This run uses the IHP SG13G2 PDK with a modified .lib file. The gates' delay, capacitance and power values were changed, so the results differ from those of the original IHP SG13G2. The other PDK files (.lef, .gds, wire RC) are unchanged.

File: config.mk
export PLATFORM = ihp-sg13g2
export DESIGN_NAME = led_pattern_ctrl
export DESIGN_NICKNAME = d
export VERILOG_FILES = /design/src/rtl/led_ctrl_pkg.sv /design/src/rtl/btn_debounce.sv /design/src/rtl/led_pattern_ctrl.sv
export SDC_FILE = /design/constraint.sdc
export NUM_CORES = 1
export LEC_CHECK = 0
export ABC_AREA = 1
export BUFFER_PORTS_ARGS = -buffer_cell sg13g2_buf_2
export CAP_MARGIN = 20
export CORE_MARGIN = 25
export CORE_UTILIZATION = 54
export DETAILED_ROUTE_END_ITERATION = 8
export LIB_FILES = /design/modified/sg13g2_stdcell_typ_1p20V_25C.lib
export PLACE_DENSITY = 0.82
export SLEW_MARGIN = 20
export SYNTH_ARGS = -nofsm -noshare
export SYNTH_HDL_FRONTEND = slang
export SYNTH_SLANG_ARGS = --single-unit
File: constraint.sdc
create_clock -name clk1 -period 2.72 [get_ports clk1]
set_clock_uncertainty 0.2 [all_clocks]
set_input_delay 0.544 -clock clk1 [delete_from_list [all_inputs] [get_ports clk1]]
set_output_delay 0.544 -clock clk1 [all_outputs]
set_load 0.005 [all_outputs]
File: src/rtl/led_ctrl_pkg.sv
// Shared types and constants for the LED pattern sequencer: mode encoding,
// per-mode entry patterns and the prescaler/debounce defaults for the 53.20 MHz oscillator.
package led_ctrl_pkg;

    typedef enum logic [1:0] {
        MODE_BIN   = 2'd0,
        MODE_WALK  = 2'd1,
        MODE_PING  = 2'd2,
        MODE_BLINK = 2'd3
    } mode_t;

    typedef enum logic {
        DIR_UP   = 1'b0,
        DIR_DOWN = 1'b1
    } dir_t;

    localparam logic [3:0] ENTRY_BIN   = 4'b0000;
    localparam logic [3:0] ENTRY_WALK  = 4'b0001;
    localparam logic [3:0] ENTRY_PING  = 4'b0001;
    localparam logic [3:0] ENTRY_BLINK = 4'b0000;

    // ~4 Hz pattern rate and ~10 ms debounce at 53.20 MHz
    localparam int TICK_DIV_DEFAULT   = 13300000;
    localparam int DEB_CYCLES_DEFAULT = 532000;

    function automatic mode_t next_mode(input mode_t m);
        case (m)
            MODE_BIN:  return MODE_WALK;
            MODE_WALK: return MODE_PING;
            MODE_PING: return MODE_BLINK;
            default:   return MODE_BIN;
        endcase
    endfunction

    function automatic logic [3:0] entry_pattern(input mode_t m);
        case (m)
            MODE_BIN:  return ENTRY_BIN;
            MODE_WALK: return ENTRY_WALK;
            MODE_PING: return ENTRY_PING;
            default:   return ENTRY_BLINK;
        endcase
    endfunction

endpackage

File: src/rtl/btn_debounce.sv
// Push-button conditioner: 2-flop synchroniser, level debounce, one-cycle press pulse on 1->0.
// press is high DEB_CYCLES+3 edges after the first edge that samples btn_n low; no backpressure.
module btn_debounce
    import led_ctrl_pkg::*;
#(
    parameter int DEB_CYCLES = DEB_CYCLES_DEFAULT
) (
    input  logic clk1,
    input  logic rstn,
    input  logic btn_n,
    output logic press
);

    localparam int CW = $clog2(DEB_CYCLES);
    localparam logic [CW-1:0] CNT_LAST = CW'(DEB_CYCLES - 1);

    logic          s1;
    logic          s2;
    logic          stable;
    logic          stable_d;
    logic [CW-1:0] cnt;

    always_ff @(posedge clk1 or negedge rstn) begin
        if (!rstn) begin
            s1       <= 1'b1;
            s2       <= 1'b1;
            stable   <= 1'b1;
            stable_d <= 1'b1;
            cnt      <= '0;
            press    <= 1'b0;
        end else begin
            s1       <= btn_n;
            s2       <= s1;
            stable_d <= stable;
            // only a falling debounced level is a press; releases are ignored
            press    <= stable_d & ~stable;
            if (s2 == stable) begin
                cnt <= '0;
            end else if (cnt == CNT_LAST) begin
                stable <= s2;
                cnt    <= '0;
            end else begin
                cnt <= cnt + 1'b1;
            end
        end
    end

endmodule

File: src/rtl/led_pattern_ctrl.sv
// Four-LED pattern sequencer: prescaled update slots, button-stepped mode FSM, registered LED outputs.
// led/tick change on the same edge (one slot every TICK_DIV cycles); a press reloads and restarts the slot.
module led_pattern_ctrl
    import led_ctrl_pkg::*;
#(
    parameter int TICK_DIV   = TICK_DIV_DEFAULT,
    parameter int DEB_CYCLES = DEB_CYCLES_DEFAULT
) (
    input  logic       clk1,
    input  logic       rstn,
    input  logic       btn_n,
    output logic [3:0] led,
    output logic [1:0] mode,
    output logic       tick
);

    localparam int PW = $clog2(TICK_DIV);
    localparam logic [PW-1:0] PC_LAST = PW'(TICK_DIV - 1);

    logic          press;
    mode_t         state_q, state_d;
    dir_t          dir_q, dir_d;
    logic [3:0]    led_q, led_d;
    logic [PW-1:0] pc_q, pc_d;
    logic          tick_q, tick_d;
    logic          tick_en;

    btn_debounce #(
        .DEB_CYCLES(DEB_CYCLES)
    ) u_btn (
        .clk1  (clk1),
        .rstn  (rstn),
        .btn_n (btn_n),
        .press (press)
    );

    always_ff @(posedge clk1 or negedge rstn) begin
        if (!rstn) begin
            state_q <= MODE_BIN;
            dir_q   <= DIR_UP;
            led_q   <= 4'b0000;
            pc_q    <= '0;
            tick_q  <= 1'b0;
        end else begin
            state_q <= state_d;
            dir_q   <= dir_d;
            led_q   <= led_d;
            pc_q    <= pc_d;
            tick_q  <= tick_d;
        end
    end

    always_comb begin
        tick_en = (pc_q == PC_LAST);
        state_d = state_q;
        dir_d   = dir_q;
        led_d   = led_q;
        pc_d    = tick_en ? '0 : pc_q + 1'b1;
        tick_d  = tick_en;
        if (press) begin
            // a press swallows any coincident slot and restarts slot timing
            state_d = next_mode(state_q);
            led_d   = entry_pattern(state_d);
            dir_d   = DIR_UP;
            pc_d    = '0;
            tick_d  = 1'b0;
        end else if (tick_en) begin
            case (state_q)
                MODE_BIN:  led_d = led_q + 4'd1;
                MODE_WALK: led_d = {led_q[2:0], led_q[3]};
                MODE_PING: begin
                    if (dir_q == DIR_UP) begin
                        if (led_q == 4'b1000) begin
                            led_d = 4'b0100;
                            dir_d = DIR_DOWN;
                        end else begin
                            led_d = led_q << 1;
                        end
                    end else begin
                        if (led_q == 4'b0001) begin
                            led_d = 4'b0010;
                            dir_d = DIR_UP;
                        end else begin
                            led_d = led_q >> 1;
                        end
                    end
                end
                default:   led_d = ~led_q;
            endcase
        end
    end

    assign led  = led_q;
    assign mode = state_q;
    assign tick = tick_q;

endmodule

File: ihp-sg13g2_excerpts/config.mk
# From ihp-sg13g2/config.mk (excerpt)
# A value set with ?= is a default, which the design's own settings replace.
export DONT_USE_CELLS += \
sg13g2_lgcp_1 \
sg13g2_sighold \
sg13g2_slgcp_1 \
sg13g2_dfrbp_2
export CORE_MARGIN ?= 17.5
export PLACE_DENSITY ?= 0.65
export MIN_ROUTING_LAYER    ?= Metal2
export MAX_ROUTING_LAYER    ?= Metal5
File: ihp-sg13g2_excerpts/tech.lef
# From ihp-sg13g2/lef/sg13g2_tech.lef (excerpt)
LAYER Metal1
  TYPE ROUTING ;
  DIRECTION HORIZONTAL ;
  PITCH 0.42 ;
  WIDTH 0.16 ;
END Metal1
LAYER Metal2
  TYPE ROUTING ;
  DIRECTION VERTICAL ;
  PITCH 0.48 ;
  WIDTH 0.20 ;
END Metal2
LAYER Metal3
  TYPE ROUTING ;
  DIRECTION HORIZONTAL ;
  PITCH 0.42 ;
  WIDTH 0.20 ;
END Metal3
LAYER Metal4
  TYPE ROUTING ;
  DIRECTION VERTICAL ;
  PITCH 0.48 ;
  WIDTH 0.20 ;
END Metal4
LAYER Metal5
  TYPE ROUTING ;
  DIRECTION HORIZONTAL ;
  PITCH 0.42 ;
  WIDTH 0.20 ;
END Metal5
# From ihp-sg13g2/lef/sg13g2_stdcell.lef (excerpt)
SITE CoreSite
  CLASS CORE ;
  SIZE 0.48 BY 3.78 ;
END CoreSite
File: ihp-sg13g2_excerpts/setRC.tcl
# From ihp-sg13g2/setRC.tcl (excerpt)
# Resistance in kohm and capacitance in pF, per um of wire. Final timing uses extracted values instead.
set_layer_rc -layer Metal2 -resistance 2.53519E-03 -capacitance 1.69121E-04
set_layer_rc -layer Metal3 -resistance 1.54329E-03 -capacitance 1.82832E-04
set_layer_rc -layer Metal4 -resistance 6.31424E-04 -capacitance 1.66454E-04
set_layer_rc -layer Metal5 -resistance 6.84051E-04 -capacitance 8.57431E-05
set_wire_rc -signal -resistance 2.07259E-03 -capacitance 1.73072E-04
set_wire_rc -clock -resistance 2.48603E-03 -capacitance 1.44812E-04
File: ihp-sg13g2_excerpts/modified/cells.lib
/* modified .lib (not the original values) */
/* Excerpt of the modified library that the flow read. It holds, for a selection of cell families,
   the type with the most instances after synthesis of the first run. Some cells of the worst setup
   path after layout of the first run are included. Delay tables are given for some arcs of that
   path, cut to the rows and columns near its slews and loads. Where several tables fit an arc's
   edges, the slowest sets its delay; tables that set no delay on this path are left out. Further
   tables are examples, with their first few index points only. Other cells, attributes and tables
   are omitted. */
/* /design/modified/sg13g2_stdcell_typ_1p20V_25C.lib (modified) */
library (sg13g2_stdcell_typ_1p20V_25C) {
  delay_model : table_lookup;
  capacitive_load_unit (1,pf);
  leakage_power_unit : "1pW";
  time_unit : "1ns";
  voltage_unit : "1V";
  nom_voltage : 1.2;
  power_lut_template (POWER_7x7ds1) {
    variable_1 : input_transition_time;
    variable_2 : total_output_net_capacitance;
  }
  lu_table_template (TIMING_DELAY_7x7ds1) {
    variable_1 : input_net_transition;
    variable_2 : total_output_net_capacitance;
  }
  power_lut_template (passive_POWER_7x1ds1) {
    variable_1 : input_transition_time;
  }
  cell (sg13g2_a21oi_1) {
    area : 9.072;
    cell_leakage_power : 120.201;
    pin (Y) {
      direction : "output";
      function : "!((A1*A2)+B1)";
      timing () {
        related_pin : "B1";
        timing_sense : negative_unate;
        timing_type : combinational;
        when : "(A1 * !A2)";
        cell_fall (TIMING_DELAY_7x7ds1) {
          index_1 ("0.0966, 0.174, 0.3294");
          index_2 ("0.001, 0.0234");
          values ( \
            "0.0524177, 0.143422", \
            "0.0662145, 0.184473", \
            "0.0839707, 0.24604" \
          );
        }
      }
    }
    pin (A1) {
      direction : "input";
      capacitance : 0.00346601;
      rise_capacitance : 0.00343381;
      fall_capacitance : 0.00349821;
    }
    pin (A2) {
      direction : "input";
      capacitance : 0.00350691;
      rise_capacitance : 0.00356019;
      fall_capacitance : 0.00345363;
    }
    pin (B1) {
      direction : "input";
      capacitance : 0.00331003;
      rise_capacitance : 0.00339112;
      fall_capacitance : 0.00322896;
    }
  }
  cell (sg13g2_and2_1) {
    area : 9.072;
    cell_leakage_power : 111.464;
    pin (X) {
      direction : "output";
      function : "(A*B)";
      timing () {
        related_pin : "A";
        timing_sense : positive_unate;
        timing_type : combinational;
        cell_rise (TIMING_DELAY_7x7ds1) {
          index_1 ("0.0186, 0.0966");
          index_2 ("0.001, 0.0234");
          values ( \
            "0.0928165, 0.189115", \
            "0.137882, 0.235543" \
          );
        }
      }
    }
    pin (A) {
      direction : "input";
      capacitance : 0.00236458;
      rise_capacitance : 0.00236626;
      fall_capacitance : 0.00236289;
    }
    pin (B) {
      direction : "input";
      capacitance : 0.00235859;
      rise_capacitance : 0.00240823;
      fall_capacitance : 0.00230895;
    }
  }
  cell (sg13g2_buf_1) {
    area : 7.2576;
    cell_leakage_power : 109.214;
    pin (X) {
      direction : "output";
      function : "A";
    }
    pin (A) {
      direction : "input";
      capacitance : 0.00203705;
      rise_capacitance : 0.00206346;
      fall_capacitance : 0.00201065;
    }
  }
  cell (sg13g2_buf_2) {
    area : 9.072;
    pin (X) {
      direction : "output";
      function : "A";
      timing () {
        related_pin : "A";
        timing_sense : positive_unate;
        timing_type : combinational;
        cell_fall (TIMING_DELAY_7x7ds1) {
          index_1 ("0.0186, 0.0966, 0.174");
          index_2 ("0.001, 0.0468");
          values ( \
            "0.0903506, 0.181401", \
            "0.144046, 0.237021", \
            "0.179349, 0.275142" \
          );
        }
      }
    }
    pin (A) {
      direction : "input";
      capacitance : 0.00235733;
      rise_capacitance : 0.0023967;
      fall_capacitance : 0.00231797;
    }
  }
  cell (sg13g2_dfrbpq_1) {
    area : 48.9888;
    cell_leakage_power : 347.151;
    pin (Q) {
      direction : "output";
      function : "IQ";
    }
    pin (CLK) {
      direction : "input";
      capacitance : 0.00249271;
      rise_capacitance : 0.00267242;
      fall_capacitance : 0.00228306;
      internal_power () {
        rise_power (passive_POWER_7x1ds1) {
          index_1 ("0.0186, 0.0966");
          values ( \
            "0.00872697, 0.0084218" \
          );
        }
      }
    }
    pin (D) {
      direction : "input";
      capacitance : 0.00127766;
      rise_capacitance : 0.00126858;
      fall_capacitance : 0.00128675;
    }
    pin (RESET_B) {
      direction : "input";
      capacitance : 0.00457799;
      rise_capacitance : 0.00458693;
      fall_capacitance : 0.00457054;
    }
    ff (IQ,IQN) {
      clear : "RESET_B'";
      clocked_on : "CLK";
      next_state : "D";
    }
  }
  cell (sg13g2_dfrbpq_2) {
    area : 50.8032;
    pin (Q) {
      direction : "output";
      function : "IQ";
      timing () {
        related_pin : "CLK";
        timing_sense : non_unate;
        timing_type : rising_edge;
        cell_rise (TIMING_DELAY_7x7ds1) {
          index_1 ("0.0186, 0.0966");
          index_2 ("0.001, 0.0468");
          values ( \
            "0.254568, 0.363652", \
            "0.311643, 0.420713" \
          );
        }
      }
    }
    pin (CLK) {
      direction : "input";
      capacitance : 0.00250115;
      rise_capacitance : 0.00268116;
      fall_capacitance : 0.00229114;
    }
    pin (D) {
      direction : "input";
      capacitance : 0.00128095;
      rise_capacitance : 0.001272;
      fall_capacitance : 0.00128992;
    }
    pin (RESET_B) {
      direction : "input";
      capacitance : 0.00461765;
      rise_capacitance : 0.00462697;
      fall_capacitance : 0.00460988;
    }
    ff (IQ,IQN) {
      clear : "RESET_B'";
      clocked_on : "CLK";
      next_state : "D";
    }
  }
  cell (sg13g2_inv_1) {
    area : 5.4432;
    cell_leakage_power : 68.6735;
    pin (Y) {
      direction : "output";
      function : "!(A)";
      timing () {
        related_pin : "A";
        timing_sense : negative_unate;
        timing_type : combinational;
        cell_rise (TIMING_DELAY_7x7ds1) {
          index_1 ("0.0186, 0.0966");
          index_2 ("0.001, 0.0234");
          values ( \
            "0.0211816, 0.0874438", \
            "0.0410284, 0.1312" \
          );
        }
      }
    }
    pin (A) {
      direction : "input";
      capacitance : 0.00318287;
      rise_capacitance : 0.00324031;
      fall_capacitance : 0.00312544;
    }
  }
  cell (sg13g2_mux2_1) {
    area : 18.144;
    cell_leakage_power : 270.973;
    pin (X) {
      direction : "output";
      function : "(!S*A0)+(S*A1)";
      timing () {
        related_pin : "A0";
        timing_sense : positive_unate;
        timing_type : combinational;
        cell_rise (TIMING_DELAY_7x7ds1) {
          index_1 ("0.0186, 0.0966, 0.174");
          index_2 ("0.001, 0.0234, 0.039");
          values ( \
            "0.0824283, 0.156109, 0.202423", \
            "0.119481, 0.193509, 0.239924", \
            "0.144695, 0.219655, 0.266219" \
          );
        }
      }
    }
    pin (A0) {
      direction : "input";
      capacitance : 0.00305861;
      rise_capacitance : 0.00310531;
      fall_capacitance : 0.00301189;
    }
    pin (A1) {
      direction : "input";
      capacitance : 0.00317307;
      rise_capacitance : 0.00321959;
      fall_capacitance : 0.00312655;
    }
    pin (S) {
      direction : "input";
      capacitance : 0.00555534;
      rise_capacitance : 0.00560625;
      fall_capacitance : 0.00550443;
    }
  }
  cell (sg13g2_nand2_1) {
    area : 7.2576;
    cell_leakage_power : 106.432;
    pin (Y) {
      direction : "output";
      function : "!(A*B)";
    }
    pin (A) {
      direction : "input";
      capacitance : 0.00337654;
      rise_capacitance : 0.00342534;
      fall_capacitance : 0.00332774;
    }
    pin (B) {
      direction : "input";
      capacitance : 0.0034844;
      rise_capacitance : 0.00362236;
      fall_capacitance : 0.00334643;
    }
  }
  cell (sg13g2_nand2_2) {
    area : 10.8864;
    pin (Y) {
      direction : "output";
      function : "!(A*B)";
      timing () {
        related_pin : "A";
        timing_sense : negative_unate;
        timing_type : combinational;
        cell_fall (TIMING_DELAY_7x7ds1) {
          index_1 ("0.0966, 0.174, 0.3294, 0.6408");
          index_2 ("0.001, 0.0468");
          values ( \
            "0.0715364, 0.249731", \
            "0.0888753, 0.302589", \
            "0.112213, 0.385753", \
            "0.146031, 0.509695" \
          );
        }
      }
    }
    pin (A) {
      direction : "input";
      capacitance : 0.0065422;
      rise_capacitance : 0.00665054;
      fall_capacitance : 0.00643387;
    }
    pin (B) {
      direction : "input";
      capacitance : 0.00668436;
      rise_capacitance : 0.0069642;
      fall_capacitance : 0.00640452;
    }
  }
  cell (sg13g2_nor2_1) {
    area : 7.2576;
    cell_leakage_power : 77.1189;
    pin (Y) {
      direction : "output";
      function : "!(A+B)";
      internal_power () {
        related_pin : "B";
        rise_power (POWER_7x7ds1) {
          index_1 ("0.0186, 0.0966");
          index_2 ("0.001, 0.0234");
          values ( \
            "0.00156733, 0.00186049", \
            "0.0015088, 0.00168276" \
          );
        }
      }
    }
    pin (A) {
      direction : "input";
      capacitance : 0.00261498;
      rise_capacitance : 0.00259047;
      fall_capacitance : 0.00263949;
    }
    pin (B) {
      direction : "input";
      capacitance : 0.00251039;
      rise_capacitance : 0.00257378;
      fall_capacitance : 0.00244699;
    }
  }
  cell (sg13g2_nor2_2) {
    area : 10.8864;
    pin (Y) {
      direction : "output";
      function : "!(A+B)";
      timing () {
        related_pin : "A";
        timing_sense : negative_unate;
        timing_type : combinational;
        cell_rise (TIMING_DELAY_7x7ds1) {
          index_1 ("0.0966, 0.174");
          index_2 ("0.001, 0.0234");
          values ( \
            "0.100365, 0.219037", \
            "0.119345, 0.257168" \
          );
        }
      }
    }
    pin (A) {
      direction : "input";
      capacitance : 0.00499086;
      rise_capacitance : 0.00495154;
      fall_capacitance : 0.00503017;
    }
    pin (B) {
      direction : "input";
      capacitance : 0.00481972;
      rise_capacitance : 0.00494596;
      fall_capacitance : 0.00469346;
    }
  }
  cell (sg13g2_o21ai_1) {
    area : 9.072;
    cell_leakage_power : 148.169;
    pin (Y) {
      direction : "output";
      function : "!((A1+A2)*B1)";
      timing () {
        related_pin : "A2";
        timing_sense : negative_unate;
        timing_type : combinational;
        cell_rise (TIMING_DELAY_7x7ds1) {
          index_1 ("0.0186, 0.0966");
          index_2 ("0.001, 0.0234, 0.039");
          values ( \
            "0.064917, 0.240164, 0.359347", \
            "0.0975661, 0.279711, 0.399285" \
          );
        }
      }
      internal_power () {
        related_pin : "B1";
        rise_power (POWER_7x7ds1) {
          index_1 ("0.0186, 0.0966");
          index_2 ("0.001, 0.0234");
          values ( \
            "0.00126008, 0.0016422", \
            "0.00114597, 0.00146658" \
          );
        }
      }
    }
    pin (A1) {
      direction : "input";
      capacitance : 0.003911;
      rise_capacitance : 0.00401845;
      fall_capacitance : 0.00380355;
    }
    pin (A2) {
      direction : "input";
      capacitance : 0.0038751;
      rise_capacitance : 0.00409195;
      fall_capacitance : 0.00365825;
    }
    pin (B1) {
      direction : "input";
      capacitance : 0.00372317;
      rise_capacitance : 0.00382756;
      fall_capacitance : 0.00361878;
    }
  }
  cell (sg13g2_or4_1) {
    area : 14.5152;
    cell_leakage_power : 168.788;
    pin (X) {
      direction : "output";
      function : "(A+B+C+D)";
      timing () {
        related_pin : "A";
        timing_sense : positive_unate;
        timing_type : combinational;
        cell_rise (TIMING_DELAY_7x7ds1) {
          index_1 ("0.0186, 0.0966, 0.174");
          index_2 ("0.001, 0.0234, 0.039");
          values ( \
            "0.074305, 0.15091, 0.199514", \
            "0.121693, 0.19813, 0.24675", \
            "0.154439, 0.232234, 0.280677" \
          );
        }
      }
    }
    pin (A) {
      direction : "input";
      capacitance : 0.00227731;
      rise_capacitance : 0.0022889;
      fall_capacitance : 0.00226572;
    }
    pin (B) {
      direction : "input";
      capacitance : 0.00219749;
      rise_capacitance : 0.00222838;
      fall_capacitance : 0.00216661;
    }
    pin (C) {
      direction : "input";
      capacitance : 0.00216866;
      rise_capacitance : 0.00221353;
      fall_capacitance : 0.00212381;
    }
    pin (D) {
      direction : "input";
      capacitance : 0.00209642;
      rise_capacitance : 0.00218818;
      fall_capacitance : 0.00200465;
    }
  }
  cell (sg13g2_xor2_1) {
    area : 14.5152;
    cell_leakage_power : 168.183;
    pin (X) {
      direction : "output";
      function : "(A^B)";
      timing () {
        related_pin : "A";
        timing_sense : non_unate;
        timing_type : combinational;
        cell_rise (TIMING_DELAY_7x7ds1) {
          index_1 ("0.0186, 0.0966, 0.174");
          index_2 ("0.001, 0.0234, 0.039");
          values ( \
            "0.0704714, 0.2288, 0.33724", \
            "0.104808, 0.26852, 0.377312", \
            "0.12582, 0.301956, 0.411659" \
          );
        }
      }
    }
    pin (A) {
      direction : "input";
      capacitance : 0.00459622;
      rise_capacitance : 0.00465092;
      fall_capacitance : 0.0045415;
    }
    pin (B) {
      direction : "input";
      capacitance : 0.00410849;
      rise_capacitance : 0.00417342;
      fall_capacitance : 0.00404356;
    }
  }
}
# results with the modified .lib
# Cells and area after synthesis of the first run, for the excerpt's cell types
# synth_cells_by_type
cell	count	area_um2
dfrbpq_1	57	2792.4
nor2_1	51	370.1
inv_1	48	261.3
o21ai_1	36	326.6
nand2_1	23	166.9
a21oi_1	12	108.9
buf_1	4	29.0
nand2_2	3	32.7
nor2_2	3	32.7
and2_1	3	27.2
xor2_1	2	29.0
mux2_1	1	18.1
or4_1	1	14.5
types not in the excerpt (10)	63	647.7
all cells	307	4857.1

# Cell delays on the worst setup path of the routed design of the first run
# Extracted parasitics: loads include the wires, and delays are computed at the effective capacitance, not at the whole load.
# layout_path_start
path_type	reg-to-reg
launch_clock_arrival_ns	0.4890
# layout_arcs
cell	pins	edges	wire_delay_in_ns	in_slew_ns	output_load_pF	cell_delay_ns
dfrbpq_2	CLK -> Q	rise -> rise	0.0000	0.0494	0.0155	0.3115
nand2_2	B -> Y	rise -> fall	0.0003	0.0676	0.0093	0.1000
nor3_2	C -> Y	fall -> rise	0.0000	0.0651	0.0134	0.1875
nand4_1	A -> Y	rise -> fall	0.0003	0.1921	0.0102	0.2778
nor3_2	C -> Y	fall -> rise	0.0001	0.2472	0.0180	0.2964
nand2_2	A -> Y	rise -> fall	0.0003	0.2715	0.0081	0.1426
nor2_2	B -> Y	fall -> rise	0.0001	0.1072	0.0153	0.1706
nand2_2	A -> Y	rise -> fall	0.0001	0.1447	0.0158	0.1471
nor2_2	A -> Y	fall -> rise	0.0001	0.1120	0.0152	0.1816
nand2_2	A -> Y	rise -> fall	0.0002	0.2131	0.0154	0.1668
buf_2	A -> X	fall -> fall	0.0002	0.1259	0.0104	0.1766
o21ai_1	A2 -> Y	fall -> rise	0.0001	0.0472	0.0059	0.1160
a21oi_1	B1 -> Y	rise -> fall	0.0000	0.1057	0.0056	0.0733
# layout_capture
arrival_time_ns	2.8387
required_time_ns	2.8182
slack_ns	-0.0205

# results with the modified .lib
==> results of run 1 <==
## layer usage
metal	wire (um)	part of all wire, %	vias up	track usage [%]
Metal5	56	0.69	-	0
Metal4	523	6.4	6	0.193
Metal3	3060	38	98	7.48
Metal2	4520	55	1006	15.2
Metal1	-	-	1204	-
## worst paths after layout
path | from | endpoint | cells past startpoint
worst max-delay path | pc_q[1] | pc_q[17] | 12
worst min-delay path | u_btn.s1 | u_btn.s2 | 0
worst max register to register | pc_q[1] | pc_q[17] | 12
worst min register to register | u_btn.s1 | u_btn.s2 | 0
max in group asynchronous | rstn | pc_q[6] | 3
min in group asynchronous | rstn | u_btn.cnt[11] | 1
## metrics by stage
stage | hold WS, ps | setup TNS [ps] | utilization [%] | total power (uW)
2_1_floorplan | 82.1 | 0 | - | 909
3_3_place_gp | 83.0 | 0 | 59.4 | 922
3_5_place_dp | 83.2 | -57.5 | 59.4 | 923
4_1_cts | 104 | -12.5 | 66.3 | 1450
5_1_grt | 91.9 | -1130 | 68.2 | 1490
6_report | 103 | -36.8 | 68.2 | 1440
## timing repair
action	4_1_cts	5_1_grt
endpoints found under the setup margin	4	17
hold buffers	1	0
pin swaps	7	16
endpoints found under the hold margin	1	0
gates resized for setup	5	16
setup buffers	15	15
## power groups by stage
stage	clock network (uW)	logic (uW)	registers (uW)
2_1_floorplan	0	4.38	904
3_3_place_gp	0	17.9	904
3_5_place_dp	0	18.6	904
4_1_cts	539	19.3	891
5_1_grt	577	23.2	891
6_report	527	19.8	892
## critical path: cells and delay by family, from the launching register on
family | cells | cell delay (ps)
DFF | 1 | 310
and+or+nand+nor | 9 | 1680
buffers and inverters | 1 | 180
AOI/OAI and AO/OA | 2 | 190
## cells by family (layout without fill, tap and decap cells)
kind of cell / after synthesis / after routing / share of synthesized area, %
and+or+nand+nor: 145 / 145 / 26.0
muxes: 1 / 1 / 0.374
xor gates and xnor gates: 3 / 3 / 0.897
DFF: 57 / 57 / 57.5
buffers and inverters: 52 / 130 / 5.98
AOI/OAI and AO/OA: 49 / 49 / 9.23
## cells in the final DEF, fill, tap and decap left out
master         count
nand3_1           11
nor3_1            15
buf_1             44
nand4_1            9
dfrbpq_1          52
xnor2_1            1
buf_4              1
nor4_1             4
xor2_1             2
a21o_1             1
a21oi_1           11
dfrbpq_2           5
and2_1             3
buf_2             19
nor2_1            50
and3_1             2
nor2_2             4
inv_1             47
inv_2              1
o21ai_1           36
nand2_1           21
mux2_1             1
dlygate4sd3_1      1
buf_8             17
or4_1              1
nand2_2            5
nor2b_2            4
nor2b_1            7
a21oi_2            1
nor3_2             9
## final cells by class
cell class,instances,area share (%)
timing repair buffer,58,8.04
multi-input combinational,198,31.5
inverter,48,4.52
sequential,57,48.1
clock buffer,24,7.82
## state kept, by name (all words and copies together), names as in the netlist, 2 cells and up
name       flops
led            4
mode           2
pc_q          24
u_btn.cnt     20
==> metrics.md, run 1 <==
| Metric | Value |
|---|---|
| Initial DRT Pass Iterations | `4` |
| Via count | `2,314` |
| R2R Setup Slk | `-20 ps` |
| Int Power | `1200 uW` |
| Fmax | `365 MHz` |
| IO buf count | `9` |
| Clock Root Buffer | `buf_4` |
| Total core area | `8530 sq um` |
| Post-synthesis cell type count | `23` |
| Max-fanout violation count | `1` |
| Sw Pwr | `240 uW` |
| Status | `complete, but fails checks` |
| I/O pins | `10` |
| Routed WL | `8160 um` |
| Syn-to-layout area delta | `19.9%` |
| Ant diodes | `0` |
| Multi-input gate area | `1830 sq um` |
| CTS Sinks | `57` |
| RSZ-0062 raised after global routing | `yes` |
| Post-synth top area share | `57.5%` |
| Critical Path Start Type | `flop` |
| Final hold violation count | `0` |
| Failing checks | `max-fanout violations, negative setup slack` |
| Area contributors post-synth | `dfrbpq_1 (57%), nor2_1 (7.6%), o21ai_1 (6.7%), inv_1 (5.4%), nor3_1 (3.7%)` |
| Cell taking the most area after synthesis | `dfrbpq_1` |
| Crit path capture type | `flop` |
| Main synth FF type | `dfrbpq_1` |
| Sw frac | `16.7%` |
| Dpl cells | `334` |
| Slew Limit Fails | `0` |
| Clk network pwr share | `36.6%` |
| H-tree depth | `4` |
| ANT nets after route | `0` |
| Initial detailed-routing violation count | `237` |
| Warnings, synthesis | `1` |
| Mapped Area | `4860 sq um` |
| Dpl ws | `-22.2 ps` |
| Peak supply drop | `2.91 mV` |
| Max clock buf depth | `2` |
| Gr usage total | `5.48%` |
| Max stage delay cell, worst path | `dfrbpq_2` |
| Worst Slack Setup Final | `-20.5 ps` |
| Critical path class | `flop to flop` |
| Mapped Cells | `307` |
| Vias per inst | `6.01` |
| Final #Nets | `383` |
| Clock Latency Late Sink | `490 ps` |
| Most Frequent Cell on Critical Path | `nand2_2` |
| Final period util | `101%` |
| CP arrival | `2840 ps` |
| Pin count of the biggest net entering global routing | `17` |
| Drt wl/cell | `21.2 um` |
| Overflow after GRT | `0` |
| Seq/Total Area, Yosys | `57.5%` |
| Proportion of layout cells with a drive suffix above 1 | `17.1%` |
| Worst Hold Class | `flop to flop` |
| Well-Tap Cells | `0` |
| Post-synth top cells | `dfrbpq_1 (57), nor2_1 (51), inv_1 (48)` |
| Worst-Margin Slew | `342 ps` |
| Final non-filler cell total | `385` |
| DRC | `0` |
| Crit Path Max Fanout | `3` |
| Crit path largest cell delay | `310 ps` |
| Clock Pin Slew Worst Setup and Hold Paths | `50 ps` |
| Post-route cell area | `5820 sq um` |
| Seq cells post-synth | `57` |
| First-pass GRT wire length | `13,200 um` |
| Most frequent cell after synthesis | `dfrbpq_1` |
| TritonCTS Buffers | `17` |
| Max_cap viols | `0` |
| Die Y | `145 um` |
| CTS tree | `done` |
| Starting Density | `56.9%` |
| Syn Area/Cell | `15.8 sq um` |
| Leak | `0.162 uW` |
| Post-DP HPWL | `5570 um` |
| Pwr/cell area | `247 nW/um^2` |
| Rows | `24` |
| Full die area | `21,000 sq um` |
| Routability congestion estimate | `0.440` |
| Minimum clock period | `2740 ps` |
| Setup Viol. Count Final | `2` |
| Worst EP required | `2820 ps` |
| Die X | `145 um` |
| Net count after synthesis | `310` |
| Max transition margin | `86.4%` |
| Number of global-route vias before repair | `2,205` |
| CP cell instances | `nand2_2 -> nor3_2 -> nand4_1 -> nor3_2 -> nand2_2 -> nor2_2 -> nand2_2 -> nor2_2 -> nand2_2 -> buf_2 -> o21ai_1 -> a21oi_1` |
| Dpl cell area | `5070 sq um` |
| Antenna violations before repair | `0` |
| Flop pwr share | `62.0%` |
| Fillers | `387` |
| Combinational share of power | `1.4%` |
| Register area | `2800 sq um` |
Power figures use the tool's default switching activity.
==> inputs of run 2 (changes only) <==
--- a/config.mk
+++ b/config.mk
@@ -8,8 +8,10 @@
 export ABC_AREA = 1
 export BUFFER_PORTS_ARGS = -buffer_cell sg13g2_buf_2
 export CAP_MARGIN = 20
+export CELL_PAD_IN_SITES_DETAIL_PLACEMENT = 0
+export CELL_PAD_IN_SITES_GLOBAL_PLACEMENT = 1
 export CORE_MARGIN = 25
-export CORE_UTILIZATION = 54
+export CORE_UTILIZATION = 44
 export DETAILED_ROUTE_END_ITERATION = 8
 export LIB_FILES = /design/modified/sg13g2_stdcell_typ_1p20V_25C.lib
 export PLACE_DENSITY = 0.82
# results with the modified .lib
==> run 2 against run 1 <==
Largest power group unchanged. Critical path depth decreased by 3. Non-clock buffer count decreased by 5. Critical path type unchanged. Core utilization decreased by 14 points. Sequential share of layout area increased by 0.72 points. First-iteration DRC count decreased by 57%. Maximum frequency increased by 4.6%. The flow finishes with violations (max-fanout violations). Worst setup slack improved by 120 ps. Flip-flop and latch count unchanged. Global-route usage decreased by 0.73 points.
==> metrics.md, run 2 (synthesized netlist as in run 1, its figures left out) <==
| Metric | Value |
|---|---|
| Leak | `0.252 uW (was 0.162 uW)` |
| Overflow after GRT | `0 (unchanged)` |
| Proportion of layout cells with a drive suffix above 1 | `15.3% (was 17.1%)` |
| Flop pwr share | `61.5% (was 62.0%)` |
| Pin count of the biggest net entering global routing | `17 (unchanged)` |
| Family with the most delay on the worst path | `simple AND/OR/NAND/NOR gates (unchanged)` |
| Worst-Margin Slew | `324 ps (was 342 ps)` |
| Power Total | `1450 uW (was 1440 uW)` |
| Hold_ws | `114 ps (was 103 ps)` |
| CTS Sinks | `57 (unchanged)` |
| Routed length on Metal2 | `4670 um (was 4520 um)` |
| Min-Delay Endpoint | `u_btn.s2 (unchanged)` |
| Combinational share of power | `1.5% (was 1.4%)` |
| Status | `complete, but fails checks (unchanged)` |
| Slew Limit Fails | `0 (unchanged)` |
| Max stage delay cell, worst path | `nand4_1 (was dfrbpq_2)` |
| Leading cell type in the layout, fill and taps excluded | `dfrbpq_1 (unchanged)` |
| Final hold violation count | `0 (unchanged)` |
| CP arrival | `2730 ps (was 2840 ps)` |
| Sw frac | `17.3% (was 16.7%)` |
| Setup Viol. Count Final | `0 (was 2)` |
| Worst Reg-to-Reg Cells | `9 (was 12)` |
| Gr usage total | `4.74% (was 5.48%)` |
| H-tree depth | `4 (unchanged)` |
| Crit path largest cell delay | `320 ps (was 310 ps)` |
| R2R Setup Slk | `100 ps (was -20 ps)` |
| Die X | `155 um (was 145 um)` |
| Peak supply drop | `1.47 mV (was 2.91 mV)` |
| I/O pins | `10 (unchanged)` |
| Fmax | `382 MHz (was 365 MHz)` |
| Drt wl/cell | `20.9 um (was 21.2 um)` |
| Worst EP required | `2830 ps (was 2820 ps)` |
| Sw Pwr | `251 uW (was 240 uW)` |
| Max_cap viols | `0 (unchanged)` |
| Max clock buf depth | `2 (unchanged)` |
| Metal3 wire length | `3060 um (about the same)` |
| Finished Core Util | `54.0% (was 68.2%)` |
| Rows | `27 (was 24)` |
| Top reg by flops | `pc_q (unchanged)` |
| Die Y | `155 um (was 145 um)` |
| CTS tree | `done (unchanged)` |
| Final #Nets | `378 (was 383)` |
| Vias per inst | `5.89 (was 6.01)` |
| Initial detailed-routing violation count | `101 (was 237)` |
| Max transition margin | `87.1% (was 86.4%)` |
| Routability congestion estimate | `0.460 (was 0.440)` |
| Hold wc startpoint | `u_btn.s1 (unchanged)` |
| Final period util | `96.4% (was 101%)` |
| R2r endpoint | `u_btn.cnt[19] (was pc_q[17])` |
| Starting Density | `45.7% (was 56.9%)` |
| First-pass GRT wire length | `12,900 um (was 13,200 um)` |
| Via count | `2,239 (was 2,314)` |
| Crit path capture type | `flop (unchanged)` |
| R2R Path Start | `u_btn.cnt[2] (was pc_q[1])` |
| Syn-to-layout area delta | `18.1% (was 19.9%)` |
| Int Power | `1200 uW (about the same)` |
| Critical Path Start Type | `flop (unchanged)` |
| Worst Hold Class | `flop to flop (unchanged)` |
| Fillers | `603 (was 387)` |
| TritonCTS Buffers | `17 (unchanged)` |
| Ant diodes | `0 (unchanged)` |
| Antenna violations before repair | `0 (unchanged)` |
| Clock Root Buffer | `buf_4 (unchanged)` |
| RSZ-0062 raised after global routing | `yes (unchanged)` |
| CP cell instances | `nand3_1 -> nor2b_2 -> nand4_1 -> nor3_2 -> nand4_1 -> nor3_2 -> nand3_1 -> xnor2_1 -> nor2_2 (was nand2_2 -> nor3_2 -> nand4_1 -> nor3_2 -> nand2_2 -> nor2_2 -> nand2_2 -> nor2_2 -> nand2_2 -> buf_2 -> o21ai_1 -> a21oi_1)` |
| DRC | `0 (unchanged)` |
| Routed WL | `7960 um (was 8160 um)` |
| Critical path class | `flop to flop (unchanged)` |
| Max-fanout violation count | `1 (unchanged)` |
| Flip-flop count of the largest register after layout | `24 (unchanged)` |
| Post-DP HPWL | `5660 um (was 5570 um)` |
| Number of global-route vias before repair | `2,216 (was 2,205)` |
| Worst Hold Depth | `0 (unchanged)` |
| Commonest non-fill, non-tap cells in the layout | `dfrbpq_1 (52), nor2_1 (49), inv_1 (48) (was dfrbpq_1 (52), nor2_1 (50), inv_1 (47))` |
| ANT nets after route | `0 (unchanged)` |
| Well-Tap Cells | `0 (unchanged)` |
| Total core area | `10,600 sq um (was 8530 sq um)` |
| Metal4 routed WL | `225 um (was 523 um)` |
| Clk network pwr share | `37.0% (was 36.6%)` |
| Failing checks | `max-fanout violations (was max-fanout violations, negative setup slack)` |
| Clock Pin Slew Worst Setup and Hold Paths | `50 ps (about the same)` |
| Clock Latency Late Sink | `500 ps (was 490 ps)` |
| Initial DRT Pass Iterations | `4 (unchanged)` |
| Crit Path Max Fanout | `3 (unchanged)` |
| IO buf count | `9 (unchanged)` |
| Minimum clock period | `2620 ps (was 2740 ps)` |
| Full die area | `24,000 sq um (was 21,000 sq um)` |
| Worst Path Buf+Inv | `0 (was 1)` |
| Pwr/cell area | `253 nW/um^2 (was 247 nW/um^2)` |
-- run 2: cell count changes in the layout (fill, tap and decap cells not counted), sizes merged --
| cell | previous run | this run |
|---|---|---|
| buf | 81 | 76 |
-- run 2: stage by stage --
stage | instances | instance area (sq um) | setup TNS (ps) | worst slack [ps]
after floorplan | 307 | 4860 | 0 | 90.5
after global placement | 341 | 5120 | 0 | 213
after detailed placement | 341 | 5120 | 0 | 97.5
after CTS | 366 | 5590 | 0 | 18.5
after global routing | 380 | 5740 | -1080 | -138
final | 380 | 5740 | 0 | 99.1
-- run 2: power groups by stage --
stage                     Sequential, uW  Clock, uW  Combinational, uW
after global routing                 890        587               24.3
after CTS                            890        547               20.1
after global placement               904          0               18.9
final                                891        537               21.2
after floorplan                      904          0               4.38
after detailed placement             904          0               19.3
-- run 2: layer usage --
layer	GRT usage [%]	share of wire, %
Metal5	0	0
Metal2	13.1	59
Metal4	0.133	2.8
Metal3	6.57	38
-- run 2: final cells by class --
cell class | count | area (sq um) | share of cell area [%]
repair buffers | 53 | 412 | 7.18
inverters | 48 | 261 | 4.55
multi-input cells | 198 | 1810 | 31.5
flip-flops and latches | 57 | 2800 | 48.8
clock buffers | 24 | 455 | 7.94
-- run 2: repair_timing --
| action | in CTS | in global routing |
|---|---|---|
| hold buffers | 1 | 0 |
| endpoints found under the setup margin | 0 | 13 |
| gates resized for setup | 0 | 13 |
| setup buffers | 0 | 14 |
| hold endpoints to repair | 1 | 0 |
-- run 2: how the worst max path moves through the flow --
stage	start	endpoint	slack, ps	cells past startpoint
after floorplan	u_btn.cnt[0]	u_btn.cnt[19]	90	9
after global placement	pc_q[0]	pc_q[23]	210	9
after detailed placement	pc_q[0]	pc_q[15]	100	12
after CTS	pc_q[0]	pc_q[15]	20	12
after global routing	pc_q[0]	pc_q[15]	-140	12
final	u_btn.cnt[2]	u_btn.cnt[19]	100	9
==> inputs of run 3 (changes only) <==
--- a/config.mk
+++ b/config.mk
@@ -10,6 +10,7 @@
 export CAP_MARGIN = 20
 export CELL_PAD_IN_SITES_DETAIL_PLACEMENT = 0
 export CELL_PAD_IN_SITES_GLOBAL_PLACEMENT = 1
+export CORE_ASPECT_RATIO = 1.5
 export CORE_MARGIN = 25
 export CORE_UTILIZATION = 44
 export DETAILED_ROUTE_END_ITERATION = 8
# results with the modified .lib
==> run 3 against run 2 <==
Via count decreased by 0.76%. The flow still finishes with violations (max-fanout violations). Routed wire length grew 2.5%. Largest cell class unchanged. Die area rose by 0.90%. Core utilization up 0.37 points. Sequential share of layout area fell by 0.18 points. Non-clock buffer count increased by 1.
==> metrics.md, run 3 (synthesized netlist as in run 1, its figures left out) <==
| Metric | Value |
|---|---|
| Status | `complete, but fails checks (unchanged)` |
| Failing checks | `max-fanout violations (unchanged)` |
| ANT nets after route | `0 (unchanged)` |
| Ant diodes | `0 (unchanged)` |
| Sw frac | `17.5% (was 17.3%)` |
| Routed length on Metal2 | `5060 um (was 4670 um)` |
| Slew Limit Fails | `0 (unchanged)` |
| Top reg by flops | `pc_q (unchanged)` |
| TritonCTS Buffers | `17 (unchanged)` |
| Clk network pwr share | `37.3% (was 37.0%)` |
| Most Frequent Cell on Critical Path | `nand2_2` |
| Flop pwr share | `61.3% (was 61.5%)` |
| Setup Viol. Count Final | `0 (unchanged)` |
| Initial detailed-routing violation count | `187 (was 101)` |
| Family with the most delay on the worst path | `simple AND/OR/NAND/NOR gates (unchanged)` |
| Clock Root Buffer | `buf_4 (unchanged)` |
| CP arrival | `2730 ps (about the same)` |
| Rows | `33 (was 27)` |
| Syn-to-layout area delta | `18.6% (was 18.1%)` |
| Routability congestion estimate | `0.492 (was 0.460)` |
| Fmax | `379 MHz (was 382 MHz)` |
| First-pass GRT wire length | `13,200 um (was 12,900 um)` |
| Clock Latency Late Sink | `510 ps (was 500 ps)` |
| Max_cap viols | `0 (unchanged)` |
| Final #Nets | `379 (was 378)` |
| Peak supply drop | `1.41 mV (was 1.47 mV)` |
| CP cell instances | `nand2_2 -> nor3_2 -> nand4_1 -> nor3_2 -> buf_1 -> nand2_2 -> nor2_2 -> nand2_2 -> nor2b_2 -> nand2_2 -> nor2b_2 -> nor2_2 -> nor3_2 (was nand3_1 -> nor2b_2 -> nand4_1 -> nor3_2 -> nand4_1 -> nor3_2 -> nand3_1 -> xnor2_1 -> nor2_2)` |
| Number of global-route vias before repair | `2,161 (was 2,216)` |
| Overflow after GRT | `0 (unchanged)` |
| Post-DP HPWL | `5860 um (was 5660 um)` |
| Worst EP required | `2820 ps (was 2830 ps)` |
| Drt wl/cell | `21.4 um (was 20.9 um)` |
| Max-fanout violation count | `1 (unchanged)` |
| Power Total | `1450 uW (about the same)` |
| Starting Density | `45.8% (was 45.7%)` |
| CTS Sinks | `57 (unchanged)` |
| IO buf count | `9 (unchanged)` |
| Well-Tap Cells | `0 (unchanged)` |
| Minimum clock period | `2640 ps (was 2620 ps)` |
| RSZ-0062 raised after global routing | `yes (unchanged)` |
| I/O pins | `10 (unchanged)` |
| Metal4 routed WL | `194 um (was 225 um)` |
| Pwr/cell area | `252 nW/um^2 (was 253 nW/um^2)` |
| Initial DRT Pass Iterations | `4 (unchanged)` |
| DRC | `0 (unchanged)` |
| Clock Pin Slew Worst Setup and Hold Paths | `50 ps (about the same)` |
| Commonest non-fill, non-tap cells in the layout | `dfrbpq_1 (52), nor2_1 (48), inv_1 (47) (was dfrbpq_1 (52), nor2_1 (49), inv_1 (48))` |
| Critical path class | `flop to flop (unchanged)` |
| Gr usage total | `5.10% (was 4.74%)` |
| Combinational share of power | `1.4% (was 1.5%)` |
| Flip-flop count of the largest register after layout | `24 (unchanged)` |
| Proportion of layout cells with a drive suffix above 1 | `16.3% (was 15.3%)` |
| Vias per inst | `5.83 (was 5.89)` |
| Crit path largest cell delay | `300 ps (was 320 ps)` |
| Antenna violations before repair | `0 (unchanged)` |
| Final hold violation count | `0 (unchanged)` |
| Final period util | `97.0% (was 96.4%)` |
| Crit path capture type | `flop (unchanged)` |
| Full die area | `24,300 sq um (was 24,000 sq um)` |
| Pin count of the biggest net entering global routing | `17 (unchanged)` |
| Via count | `2,222 (was 2,239)` |
| Sw Pwr | `254 uW (was 251 uW)` |
| Die X | `136 um (was 155 um)` |
| Worst-Margin Slew | `362 ps (was 324 ps)` |
| Total core area | `10,600 sq um (about the same)` |
| Int Power | `1200 uW (about the same)` |
| Leak | `0.247 uW (was 0.252 uW)` |
| Worst Path Buf+Inv | `1 (was 0)` |
| Critical Path Start Type | `flop (unchanged)` |
| Crit Path Max Fanout | `3 (unchanged)` |
| H-tree depth | `4 (unchanged)` |
| Metal3 wire length | `2910 um (was 3060 um)` |
| Worst Hold Class | `flop to flop (unchanged)` |
| Max transition margin | `85.6% (was 87.1%)` |
| CTS tree | `done (unchanged)` |
| Routed WL | `8160 um (was 7960 um)` |
| Die Y | `179 um (was 155 um)` |
| Hold_ws | `112 ps (was 114 ps)` |
| Leading cell type in the layout, fill and taps excluded | `dfrbpq_1 (unchanged)` |
| Max stage delay cell, worst path | `dfrbpq_2 (was nand4_1)` |
| Max clock buf depth | `2 (unchanged)` |
==> run 3: cell count changes in the layout (fill, tap and decap cells not counted), sizes merged <==
cell	delta
buf	+1
==> run 3: worst paths after layout <==
| path | end | depth (start not counted) | slack, ps | start |
|---|---|---|---|---|
| max | pc_q[15] | 13 | 80 | pc_q[1] |
| min | u_btn.s2 | 0 | 110 | u_btn.s1 |
| max reg2reg | pc_q[15] | 13 | 80 | pc_q[1] |
| min reg2reg | u_btn.s2 | 0 | 110 | u_btn.s1 |
| max in group asynchronous | u_btn.s2 | 3 | 1370 | rstn |
| min in group asynchronous | u_btn.cnt[11] | 1 | 180 | rstn |
==> run 3: final cells by class <==
| type | instances | area [sq um] |
|---|---|---|
| Inverter | 48 | 263 |
| Multi-Input combinational cell | 198 | 1820 |
| Sequential cell | 57 | 2800 |
| Timing Repair Buffer | 54 | 421 |
| Fill cell | 614 | 4840 |
| Clock buffer | 24 | 455 |
==> run 3: power by group through the flow <==
| stage | clock network, uW | logic, uW | registers (uW) |
|---|---|---|---|
| after floorplan | 0 | 4.38 | 904 |
| after global placement | 0 | 18.5 | 904 |
| after detailed placement | 0 | 18.7 | 904 |
| after CTS | 555 | 19.4 | 890 |
| after global routing | 597 | 23.4 | 890 |
| final | 542 | 20.2 | 891 |
==> run 3: timing repair <==
action                                  4_1_cts  5_1_grt
pin swaps                                     1       14
setup buffers                                 2       16
endpoints found under the setup margin        1       10
hold buffers                                  1        0
gates resized for setup                       0       16
endpoints found under the hold margin         1        0
==> run 3: metrics by stage <==
step	setup TNS [ps]	utilization, %	worst slack (ps)	std cells	instance area [sq um]
2_1_floorplan	0	-	90.5	307	4860
4_1_cts	0	52.7	11.2	365	5590
5_1_grt	-602	54.3	-99.0	381	5760
3_5_place_dp	0	48.1	9.99	338	5100
6_report	0	54.3	80.6	381	5760
3_3_place_gp	0	48.1	190	338	5100
==> run 3: metal layers <==
metal   global-route usage (%)  part of all wire (%)  vias to the layer above
Metal1                       -                     -                     1197
Metal2                    14.7                    62                      987
Metal3                    6.60                    36                       38
Metal4                       0                   2.4                        0
Metal5                       0                     0                        -
